`src/rtl/hnf_mshr_hazard_wakeup_pkg.sv`:
```
// Shared sizing, wakeup-state encodings and a lowest-bit-first encoder for the
// HN-F MSHR sleep/wakeup tracker.
package hnf_mshr_hazard_wakeup_pkg;

    localparam int MSHR_ENTRIES_NUM   = 16;
    localparam int MSHR_ENTRIES_WIDTH = 4;

    typedef enum logic [1:0] {
        HNF_WAKE_IDLE  = 2'd0,
        HNF_WAKE_SLEEP = 2'd1,
        HNF_WAKE_PEND  = 2'd2
    } wake_state_e;

    // Lowest set bit wins, so a malformed multi-hot vector still yields one index.
    function automatic logic [MSHR_ENTRIES_WIDTH-1:0] penc(input logic [MSHR_ENTRIES_NUM-1:0] v);
        logic [MSHR_ENTRIES_WIDTH-1:0] idx;
        idx = '0;
        for (int i = MSHR_ENTRIES_NUM - 1; i >= 0; i--) begin
            if (v[i]) begin
                idx = MSHR_ENTRIES_WIDTH'(i);
            end
        end
        return idx;
    endfunction

endpackage

```
`src/rtl/hnf_mshr_hazard_wakeup_rr_arb.sv`:
```
// N-way round-robin arbiter: search starts at i_ptr and wraps; purely combinational.
// Returns a one-hot grant, the encoded winner (0 when idle) and an any-request flag.
module hnf_rr_arb #(
    parameter int N = 16,
    parameter int W = 4
) (
    input  logic [N-1:0] i_req,
    input  logic [W-1:0] i_ptr,
    output logic [N-1:0] o_gnt,
    output logic [W-1:0] o_idx,
    output logic         o_vld
);

    logic [W-1:0] w_pos;
    logic         w_found;

    always_comb begin
        o_gnt   = '0;
        o_idx   = '0;
        w_found = 1'b0;
        w_pos   = '0;
        for (int k = 0; k < N; k++) begin
            w_pos = W'((int'(i_ptr) + k) % N);
            if (!w_found && i_req[w_pos]) begin
                w_found      = 1'b1;
                o_gnt[w_pos] = 1'b1;
                o_idx        = w_pos;
            end
        end
        o_vld = w_found;
    end

endmodule

```
`src/rtl/hnf_mshr_hazard_wakeup.sv`:
```
// Tracks which MSHR entry each hazarded entry sleeps on and hands woken entries
// to the MSHR control one per cycle; wakeup is visible the cycle after the retire.
module hnf_mshr_hazard_wakeup
    import hnf_mshr_hazard_wakeup_pkg::*;
(
    input  logic                          clk,
    input  logic                          rst,
    input  logic                          mshr_alloc_en_s1_q,
    input  logic [MSHR_ENTRIES_WIDTH-1:0] mshr_entry_idx_alloc_s1_q,
    input  logic                          rxreq_cam_hazard_s1_q,
    input  logic [MSHR_ENTRIES_NUM-1:0]   rxreq_cam_hazard_entry_s1_q,
    input  logic                          mshr_l3_hazard_valid_sx3_q,
    input  logic [MSHR_ENTRIES_NUM-1:0]   pipe_cam_hazard_entry_sx3_q,
    input  logic [MSHR_ENTRIES_NUM-1:0]   pipe_sleep_entry_sx3_q,
    input  logic                          mshr_dbf_retired_valid_sx1_q,
    input  logic [MSHR_ENTRIES_WIDTH-1:0] mshr_dbf_retired_idx_sx1_q,
    input  logic                          mshr_wakeup_ready_sx1,
    output logic                          mshr_wakeup_valid_sx1,
    output logic [MSHR_ENTRIES_WIDTH-1:0] mshr_wakeup_idx_sx1,
    output logic [MSHR_ENTRIES_NUM-1:0]   mshr_sleep_entry_q
);

    localparam int N = MSHR_ENTRIES_NUM;
    localparam int W = MSHR_ENTRIES_WIDTH;

    wake_state_e  r_state [N];
    logic [W-1:0] r_blk   [N];
    logic [W-1:0] r_rr;

    wake_state_e  w_state_nxt [N];
    logic [W-1:0] w_blk_nxt   [N];
    logic [W-1:0] w_rr_nxt;

    logic [W-1:0] w_s1_blk;
    logic [W-1:0] w_sx3_blk;
    logic [W-1:0] w_sx3_tgt;
    logic         w_s1_reg;
    logic         w_sx3_reg;
    logic         w_s1_byp;
    logic         w_sx3_byp;
    logic [N-1:0] w_s1_hit;
    logic [N-1:0] w_sx3_hit;
    logic [N-1:0] w_ret_self;
    logic [N-1:0] w_pend_req;
    logic [N-1:0] w_wake_gnt;
    logic [W-1:0] w_wake_idx;
    logic         w_wake_vld;
    logic         w_hs;

    assign w_s1_blk  = penc(rxreq_cam_hazard_entry_s1_q);
    assign w_sx3_blk = penc(pipe_cam_hazard_entry_sx3_q);
    assign w_sx3_tgt = penc(pipe_sleep_entry_sx3_q);
    assign w_s1_reg  = mshr_alloc_en_s1_q && rxreq_cam_hazard_s1_q;
    assign w_sx3_reg = mshr_l3_hazard_valid_sx3_q;
    // A blocker retiring in the registration cycle would otherwise be missed forever.
    assign w_s1_byp  = mshr_dbf_retired_valid_sx1_q && (w_s1_blk == mshr_dbf_retired_idx_sx1_q);
    assign w_sx3_byp = mshr_dbf_retired_valid_sx1_q && (w_sx3_blk == mshr_dbf_retired_idx_sx1_q);
    assign w_hs      = w_wake_vld && mshr_wakeup_ready_sx1;

    always_comb begin
        w_s1_hit   = '0;
        w_sx3_hit  = '0;
        w_ret_self = '0;
        for (int i = 0; i < N; i++) begin
            w_s1_hit[i]   = w_s1_reg && (mshr_entry_idx_alloc_s1_q == W'(i));
            w_sx3_hit[i]  = w_sx3_reg && (w_sx3_tgt == W'(i));
            w_ret_self[i] = mshr_dbf_retired_valid_sx1_q && (mshr_dbf_retired_idx_sx1_q == W'(i));
        end
    end

    hnf_rr_arb #(
        .N (N),
        .W (W)
    ) u_wake_arb (
        .i_req (w_pend_req),
        .i_ptr (r_rr),
        .o_gnt (w_wake_gnt),
        .o_idx (w_wake_idx),
        .o_vld (w_wake_vld)
    );

    always_ff @(posedge clk) begin
        if (rst) begin
            for (int i = 0; i < N; i++) begin
                r_state[i] <= HNF_WAKE_IDLE;
                r_blk[i]   <= '0;
            end
            r_rr <= '0;
        end else begin
            for (int i = 0; i < N; i++) begin
                r_state[i] <= w_state_nxt[i];
                r_blk[i]   <= w_blk_nxt[i];
            end
            r_rr <= w_rr_nxt;
        end
    end

    always_comb begin
        for (int i = 0; i < N; i++) begin
            w_state_nxt[i] = r_state[i];
            w_blk_nxt[i]   = r_blk[i];
            if (w_ret_self[i]) begin
                w_state_nxt[i] = HNF_WAKE_IDLE;
            end else if (w_s1_hit[i] || w_sx3_hit[i]) begin
                // sx3 wins a same-target collision with s1.
                if (w_sx3_hit[i]) begin
                    w_blk_nxt[i]   = w_sx3_blk;
                    w_state_nxt[i] = w_sx3_byp ? HNF_WAKE_PEND : HNF_WAKE_SLEEP;
                end else begin
                    w_blk_nxt[i]   = w_s1_blk;
                    w_state_nxt[i] = w_s1_byp ? HNF_WAKE_PEND : HNF_WAKE_SLEEP;
                end
            end else if (w_hs && w_wake_gnt[i]) begin
                w_state_nxt[i] = HNF_WAKE_IDLE;
            end else if ((r_state[i] == HNF_WAKE_SLEEP) && mshr_dbf_retired_valid_sx1_q &&
                         (r_blk[i] == mshr_dbf_retired_idx_sx1_q)) begin
                w_state_nxt[i] = HNF_WAKE_PEND;
            end
        end
        // While stalled the pointer parks on the winner so a newly pending entry cannot preempt it.
        w_rr_nxt = r_rr;
        if (w_wake_vld) begin
            w_rr_nxt = mshr_wakeup_ready_sx1 ? (w_wake_idx + W'(1)) : w_wake_idx;
        end
    end

    always_comb begin
        for (int i = 0; i < N; i++) begin
            w_pend_req[i]         = (r_state[i] == HNF_WAKE_PEND);
            mshr_sleep_entry_q[i] = (r_state[i] != HNF_WAKE_IDLE);
        end
        mshr_wakeup_valid_sx1 = w_wake_vld;
        mshr_wakeup_idx_sx1   = w_wake_idx;
    end

`ifndef SYNTHESIS
    // DISPLAY_FATAL checks for producer protocol violations.
    always_ff @(posedge clk) begin
        if (!rst) begin
            assert (!(w_s1_reg && w_sx3_reg && (mshr_entry_idx_alloc_s1_q == w_sx3_tgt)))
                else $error("hnf_mshr_hazard_wakeup: s1 and sx3 sleep the same entry %0d", w_sx3_tgt);
            assert (!(w_s1_reg && (w_s1_blk == mshr_entry_idx_alloc_s1_q)))
                else $error("hnf_mshr_hazard_wakeup: s1 entry %0d blocked on itself", w_s1_blk);
            assert (!(w_sx3_reg && (w_sx3_blk == w_sx3_tgt)))
                else $error("hnf_mshr_hazard_wakeup: sx3 entry %0d blocked on itself", w_sx3_blk);
        end
    end
`endif

endmodule

```
`config.mk`:
```
export PLATFORM = asap7
export DESIGN_NAME = hnf_mshr_hazard_wakeup
export DESIGN_NICKNAME = d
export VERILOG_FILES = /design/src/rtl/hnf_mshr_hazard_wakeup_pkg.sv /design/src/rtl/hnf_mshr_hazard_wakeup_rr_arb.sv /design/src/rtl/hnf_mshr_hazard_wakeup.sv
export SDC_FILE = /design/constraint.sdc
export NUM_CORES = 1
export LEC_CHECK = 0
export BUFFER_PORTS_ARGS = -buffer_cell BUFx2_ASAP7_75t_R
export CAP_MARGIN = 20
export CORE_ASPECT_RATIO = 0.75
export CORE_MARGIN = 0.5
export CORE_UTILIZATION = 42
export CORNER = BC
export CTS_BUF_LIST = BUFx2_ASAP7_75t_R BUFx4_ASAP7_75t_R BUFx8_ASAP7_75t_R
export DETAILED_ROUTE_END_ITERATION = 10
export GPL_ROUTABILITY_DRIVEN = 0
export PLACE_DENSITY = 0.74
export RECOVER_POWER = 25
export SETUP_SLACK_MARGIN = 30.0
export SKIP_LAST_GASP = 1
export SLEW_MARGIN = 0
export SYNTH_ARGS = -nofsm -noshare
export SYNTH_HDL_FRONTEND = slang
export SYNTH_HIERARCHICAL = 1
export SYNTH_MINIMUM_KEEP_SIZE = 0
export SYNTH_SLANG_ARGS = --single-unit
```
`constraint.sdc`:
```
# times in ps, capacitances in fF
create_clock -name clk -period 455 [get_ports clk]
set_clock_uncertainty 5 [all_clocks]
set_input_delay 91 -clock clk [delete_from_list [all_inputs] [get_ports clk]]
set_output_delay 91 -clock clk [all_outputs]
set_load 1 [all_outputs]
```
## After elaboration in Yosys (flattened, before gate mapping)

Memory sizes are Yosys's and may differ from the RTL's.
Index checks and enable logic that the tools add are counted.

| cells by class | value |
|---|---|
| mux-type cells | 326 |
| equal/unequal tests | 95 |
| shifts and indexed selects | 0 |
| $mul | 0 |
| div/mod/pow operators | 0 |
| reductions and logical operators | 181 |
| order comparisons | 32 |
| bitwise gates (word level) | 47 |
| add/sub/neg operators | 16 |

Operator list:

| cell | count |
|---|---|
| 4-bit two-way mux | 129 |
| 16-bit two-way mux | 16 |
| 16-bit bitwise OR | 15 |
| 2-bit two-way mux | 98 |
| 1-bit logical AND | 131 |
| 4-bit == test, second input constant | 24 |
| 4-bit by 5-bit less-than comparator with 1-bit output, second input constant | 16 |
| 4-bit == test | 18 |
| 1-bit binary-select mux with 4-bit select | 16 |
| 1-bit demux with 4-bit select | 16 |
| 4-bit by 1-bit greater-or-equal comparator with 1-bit output, second input constant | 16 |
| 1-bit two-way mux | 51 |
| 4-bit by 3-bit == test with 1-bit output, second input constant | 12 |
| 4-bit adder, second input constant | 8 |
| 2-bit by 1-bit == test with 1-bit output, second input constant | 16 |
| 2-bit == test, second input constant | 16 |
| 1-bit bitwise OR | 32 |
| 2-bit nonzero test | 16 |
| 4-bit by 2-bit == test with 1-bit output, second input constant | 6 |
| 4-bit by 3-bit adder with 4-bit output, second input constant | 4 |
| 1-bit logical OR | 16 |
| 1-bit zero test | 15 |
| 4-bit by 1-bit == test with 1-bit output, second input constant | 3 |
| 4-bit zero test | 3 |
| 2 further kinds | 4 |

| storage, ports and cells | value |
|---|---|
| memory bits (read-only) | 0 |
| bits of input ports | 63 |
| logic and storage cells | 700 |
| bits in writable memories | 96 |
| bits in registers | 4 |
| memories kept | 2 |
| bits in latches | 0 |

Memory list:

| memory | depth | bits a word | read ports | clocked after memory_dff | write ports | line | text |
|---|---|---|---|---|---|---|---|
| r_blk | 16 | 4 | 16 | 0 | 16 | hnf_mshr_hazard_wakeup.sv:27 | `logic [W-1:0] r_blk [N];` |
| r_state | 16 | 2 | 16 | 0 | 16 | hnf_mshr_hazard_wakeup.sv:26 | `wake_state_e r_state [N];` |

## Longest topological paths before layout

| logic depth | value |
|---|---|
| depth in word-level cells | 55 |
| gate-level depth with buffers | 20 |

## Hierarchy

The synthesis kept the hierarchy.

Modules (own cells, without submodules):

| module | instances | cells an instance | sequential area each (um^2) | area an instance (um^2) |
|---|---|---|---|---|
| hnf_mshr_hazard_wakeup | 1 | 994 | 29.160 | 118.433 |
| hnf_rr_arb | 1 | 546 | 0.000 | 59.880 |

## Worst setup path before layout

No wires, ideal clock.

| timing | value |
|---|---|
| path kind | reg2reg |
| start point | reg r_rr[1] |
| end point | mem r_state[0][2] (netlist bit) |
| clock period less this slack | 469.2 ps |
| path buffers | 6 |
| path slack | -14.2 ps |
| data arrival time | 449.1 ps |
| data required time | 434.9 ps |
| setup time | 15.1 ps |
| cell stages (with the launch flop) | 21 |
| cell sequence | DFFHQNx1 -> INVx1 -> BUFx6f -> BUFx3 -> AND3x1 -> XNOR2x2 -> AND2x2 -> AOI22x1 -> AND4x1 -> AND4x2 -> BUFx6f -> AND2x2 -> NAND2x1 -> OR3x1 -> BUFx2 -> AND2x2 -> BUFx2 -> BUFx2 -> NAND2x1 -> AND5x1 -> OA21x2 |

RTL lines:

| what | line | text |
|---|---|---|
| start, declared | hnf_mshr_hazard_wakeup.sv:28 | `logic [W-1:0] r_rr;` |
| start signal, assigned | hnf_mshr_hazard_wakeup.sv:94 | `r_rr <= w_rr_nxt;` |
| end, declared | hnf_mshr_hazard_wakeup.sv:26 |  |

## Final worst setup path

| timing | value |
|---|---|
| start point | reg r_rr[1] |
| end point | out mshr_wakeup_idx_sx1[2] |

| between the ends | value |
|---|---|
| longest elaborated chain between the ends | 48 |
| elaborated cells between the ends (all ways) | 108 |
| those cells by class | add/sub (15); mux (63); reduce/logical (30) |

RTL lines:

| what | line | text |
|---|---|---|
| parallel branches: the longest is 47 deep, another holds 4-bit by 1-bit adder with 4-bit output | -- |  |
| 4-bit two-way mux * | hnf_mshr_hazard_wakeup_rr_arb.sv:24 | `if (!w_found && i_req[w_pos]) begin` |
| end, declared | hnf_mshr_hazard_wakeup.sv:19 | `output logic [MSHR_ENTRIES_WIDTH-1:0] mshr_wakeup_idx_sx1,` |

Mark *: on every way between the ends. The select of a mux whose other input is x is not followed.

==> flow_metrics.env <==
export IMPL_hp_start="r_blk[1][24]"
export IMPL_wl_m4_um=962
export IMPL_cts_inserted_buffers=9
export IMPL_area_delta_synth_final_pct=8.046
export IMPL_crit_start="r_rr[1]"
export IMPL_yosys_area_share_simple_pct=34.71
export IMPL_track_usage_pct=13.30
export IMPL_cp_arrival_ps=389
export IMPL_hold_violations=0
export IMPL_relSlewSlack_pct=60.77
export IMPL_worst_slew_pin_slew_ps=125.5
export IMPL_crit_required_ps=359
export IMPL_cts_sinks=100
export IMPL_endpoint="mshr_wakeup_idx_sx1[2]"
export IMPL_yosysTopAreaCell="DFFHQNx1"
export IMPL_grt_overflow=0
export IMPL_drt_first_pass_iters=4
export IMPL_initial_utilization_pct=42.86
export IMPL_io_buffers=83
export IMPL_nNetsFinal=1680
export IMPL_rows=65
export IMPL_clk_pin_slew_ps=14
export IMPL_synth_fp_nets=1603
export IMPL_core_area_um2=416.0
export IMPL_netlist_top_cells_area="DFFHQNx1 16%, AND2x2 8.9%, NAND2x1 7.5%"
export IMPL_clock_root_buffer="BUFx8"
export IMPL_synth_ff_type="DFFHQNx1"
export IMPL_io_pins=84
export IMPL_cts_tree="done"
export IMPL_fmaxAchievable_mhz=2061
export IMPL_n_antenna_cell=0
export IMPL_grt_start_max_net_pins=45
export IMPL_path_delay_family="simple AND/OR/NAND/NOR gates"
export IMPL_hold_slack_ps=37.95
export IMPL_fin_cells=1750
export IMPL_cp_slowest_cell="DFFHQNx1"
export IMPL_syn_avg_cell_area_um2=0.1158
export IMPL_yosys_area_top_type_share_pct=16.35
export IMPL_violations="negative setup slack"
export IMPL_die_w_um=24.79
export IMPL_hpwl_um=3808
export IMPL_p_leak_uw=0.1409
export IMPL_rrSetupSlack_ps=10
export IMPL_critPathLaunchType="flop"
export IMPL_worst_slack_ps=-30.19
export IMPL_r2r_end="r_state[1][3]"
export IMPL_synth_fa_ha_area_share_pct=0
export IMPL_antenna_left=0
export IMPL_post_route_period_util_pct=106.6
export IMPL_vias=16620
export IMPL_powerDensity_nw_per_um2=14440
export IMPL_rsz0062_at_grt="yes"
export IMPL_vdd_drop_max_v=0.005848
export IMPL_ys_seq_elements=100
export IMPL_die_y_um=18.84
export IMPL_async_flop_share_pct=0
export IMPL_synth_comb_area_leader="simple AND/OR/NAND/NOR gates"
export IMPL_route_final_wire_length_um=5359
export IMPL_clockBufferDepth=2
export IMPL_place_inst=1695
export IMPL_ys_seq_area_share_pct=16.35
export IMPL_drv_cap=0
export IMPL_insertion_delay_ps=45
export IMPL_setup_viol=5
export IMPL_path_depth=15
export IMPL_grt_pass1_vias=14200
export IMPL_worst_path_largest_cell_delay_ps=38
export IMPL_crit_path_end_kind="primary output"
export IMPL_slew_viol_final=0
export IMPL_pre_cts_ws_ps=0.8209
export IMPL_final_min_clock_period_ps=485.2
export IMPL_worstReg2RegStart="r_rr[1]"
export IMPL_synth_distinct_cells=47
export IMPL_reg2reg_depth=17
export IMPL_ys_warnings_count=33
export IMPL_synth_compound_area_share_pct=33.59
export IMPL_outcome="finished, violations left"
export IMPL_m3WireLength_um=2424
export IMPL_hold_class="reg2reg"
export IMPL_yosysMostFrequentCell="AND2x2"
export IMPL_die_area_um2=467.2
export IMPL_remaining_drc_errors=0
export IMPL_crit_type="reg2out"
export IMPL_grt_pass1_wl_um=7859
export IMPL_post_drt_wl_per_cell_um=3.062
export IMPL_cp_cell_sequence="INVx2, BUFx12f, BUFx6f, NAND2x1, OA211x2, OR3x1, AND3x2, AND3x2, BUFx6f, AND3x2, AO222x2, AO221x1, OR4x1, OR4x1, BUFx3"
export IMPL_drt_initial_drc_count=621
export IMPL_syn_inst=1540
export IMPL_vias_per_cell=9.496
export IMPL_cts_htree_levels=3
export IMPL_cp_num_buf_inv=5
export IMPL_netlist_area_um2=178.3
export IMPL_drt_m2_wl_um=1796
export IMPL_cpMostUsedCell="AND3x2"
export IMPL_synth_common_cells="182 x AND2x2, 153 x NAND2x1, 104 x AO21x1"
export IMPL_synth_xor_xnor_area_share_pct=7.833
export IMPL_drive_gt1_share_pct=43.46
export IMPL_postLayoutCoreUtil_pct=46.31
export IMPL_cp_max_fo=10
## placed cells by master, fill, tap and decap left out, drive strengths merged, types with 8 or more instances in the layout
| cell | instances |
|---|---|
| INV | 90 |
| AND5 | 10 |
| XNOR2 | 49 |
| OA21 | 21 |
| AOI21 | 36 |
| AO32 | 58 |
| NAND2 | 153 |
| OAI21 | 14 |
| AOI22 | 14 |
| AND4 | 41 |
| AOI211 | 19 |
| AND2 | 182 |
| OR4 | 44 |
| NOR2 | 51 |
| XOR2 | 38 |
| BUF | 197 |
| AO222 | 32 |
| OR2 | 28 |
| OR3 | 64 |
| DFFHQN | 100 |
| AO221 | 45 |
| AND3 | 67 |
| AO22 | 8 |
| AO21 | 104 |
| OA211 | 103 |
| NOR3 | 12 |
## where the power goes
part / leakage [uW] / total [uW] / internal, uW / switching, uW
clock: 0.00189 / 237 / 120 / 117
sequential: 0.0164 / 391 / 371 / 20.1
combinational: 0.123 / 2150 / 1040 / 1110
## flip-flops by register name (all words and copies together) (netlist names)
name and count:
r_blk 64, r_rr 4, r_state 32
## per-layer routing
layer / track usage, % / vias up / share of wire [%]
M1: - / 5904 / -
M2: 32.85 / 8660 / 34
M3: 24.83 / 1816 / 45
M4: 4.310 / 236 / 18
M5: 2.797 / 2 / 3.3
M6: 0 / 0 / 0
M7: 0 / - / 0
## worst reg2reg max path, stage delays in order (launching register included)
cell and delay (ps):
DFFHQNx1 38, INVx2 13, BUFx4 25, XNOR2x2 32
AND2x2 17, AO22x1 21, OR3x1 25, AND3x4 26
AND4x2 22, AND3x4 27, BUFx3 20, BUFx4f 20
AO222x2 33, AO221x1 23, OR4x2 35, AO32x1 25
AO221x1 22, NOR2x1 8
## worst min path at each step
stage                     cells after the start           end  slack (ps)
after floorplan                               1  r_blk[1][24]          35
after global placement                        1  r_blk[1][24]          37
after detailed placement                      1  r_blk[1][24]          37
after CTS                                     1  r_blk[1][24]          38
after global routing                          1  r_blk[1][24]          39
final                                         1  r_blk[1][24]          38
## layout make-up
cell class              instances  area, um^2
inverters                      88       3.951
multi-input cells            1233       137.0
repair buffers                185       16.59
flip-flops and latches        100       29.16
clock inverters                 2      0.1166
well taps                     130       3.791
clock buffers                  12       2.100
fillers                      2101       223.4
## per-stage QoR
stage	setup TNS [ps]	instance area, um^2	power (uW)
6_report	-125.4	192.7	2782
2_1_floorplan	0	179.2	1975
3_5_place_dp	0	184.9	2291
3_3_place_gp	0	184.9	2284
5_1_grt	-159.8	192.7	2836
4_1_cts	-110.9	191.4	2684
## logic make-up after synthesis
family | Yosys count
buffers and inverters | 208
AND/OR/NAND/NOR | 663
flip-flops | 100
AO/OA/AOI/OAI | 482
XOR/XNOR | 87
## what timing repair did
action	4_1_cts	5_1_grt
pin swaps	38	28
cloned	5	0
endpoints found under the setup margin	38	40
hold buffers	0	0
setup buffers	27	9
resized for setup	35	13
Power figures use the tool's default switching activity.
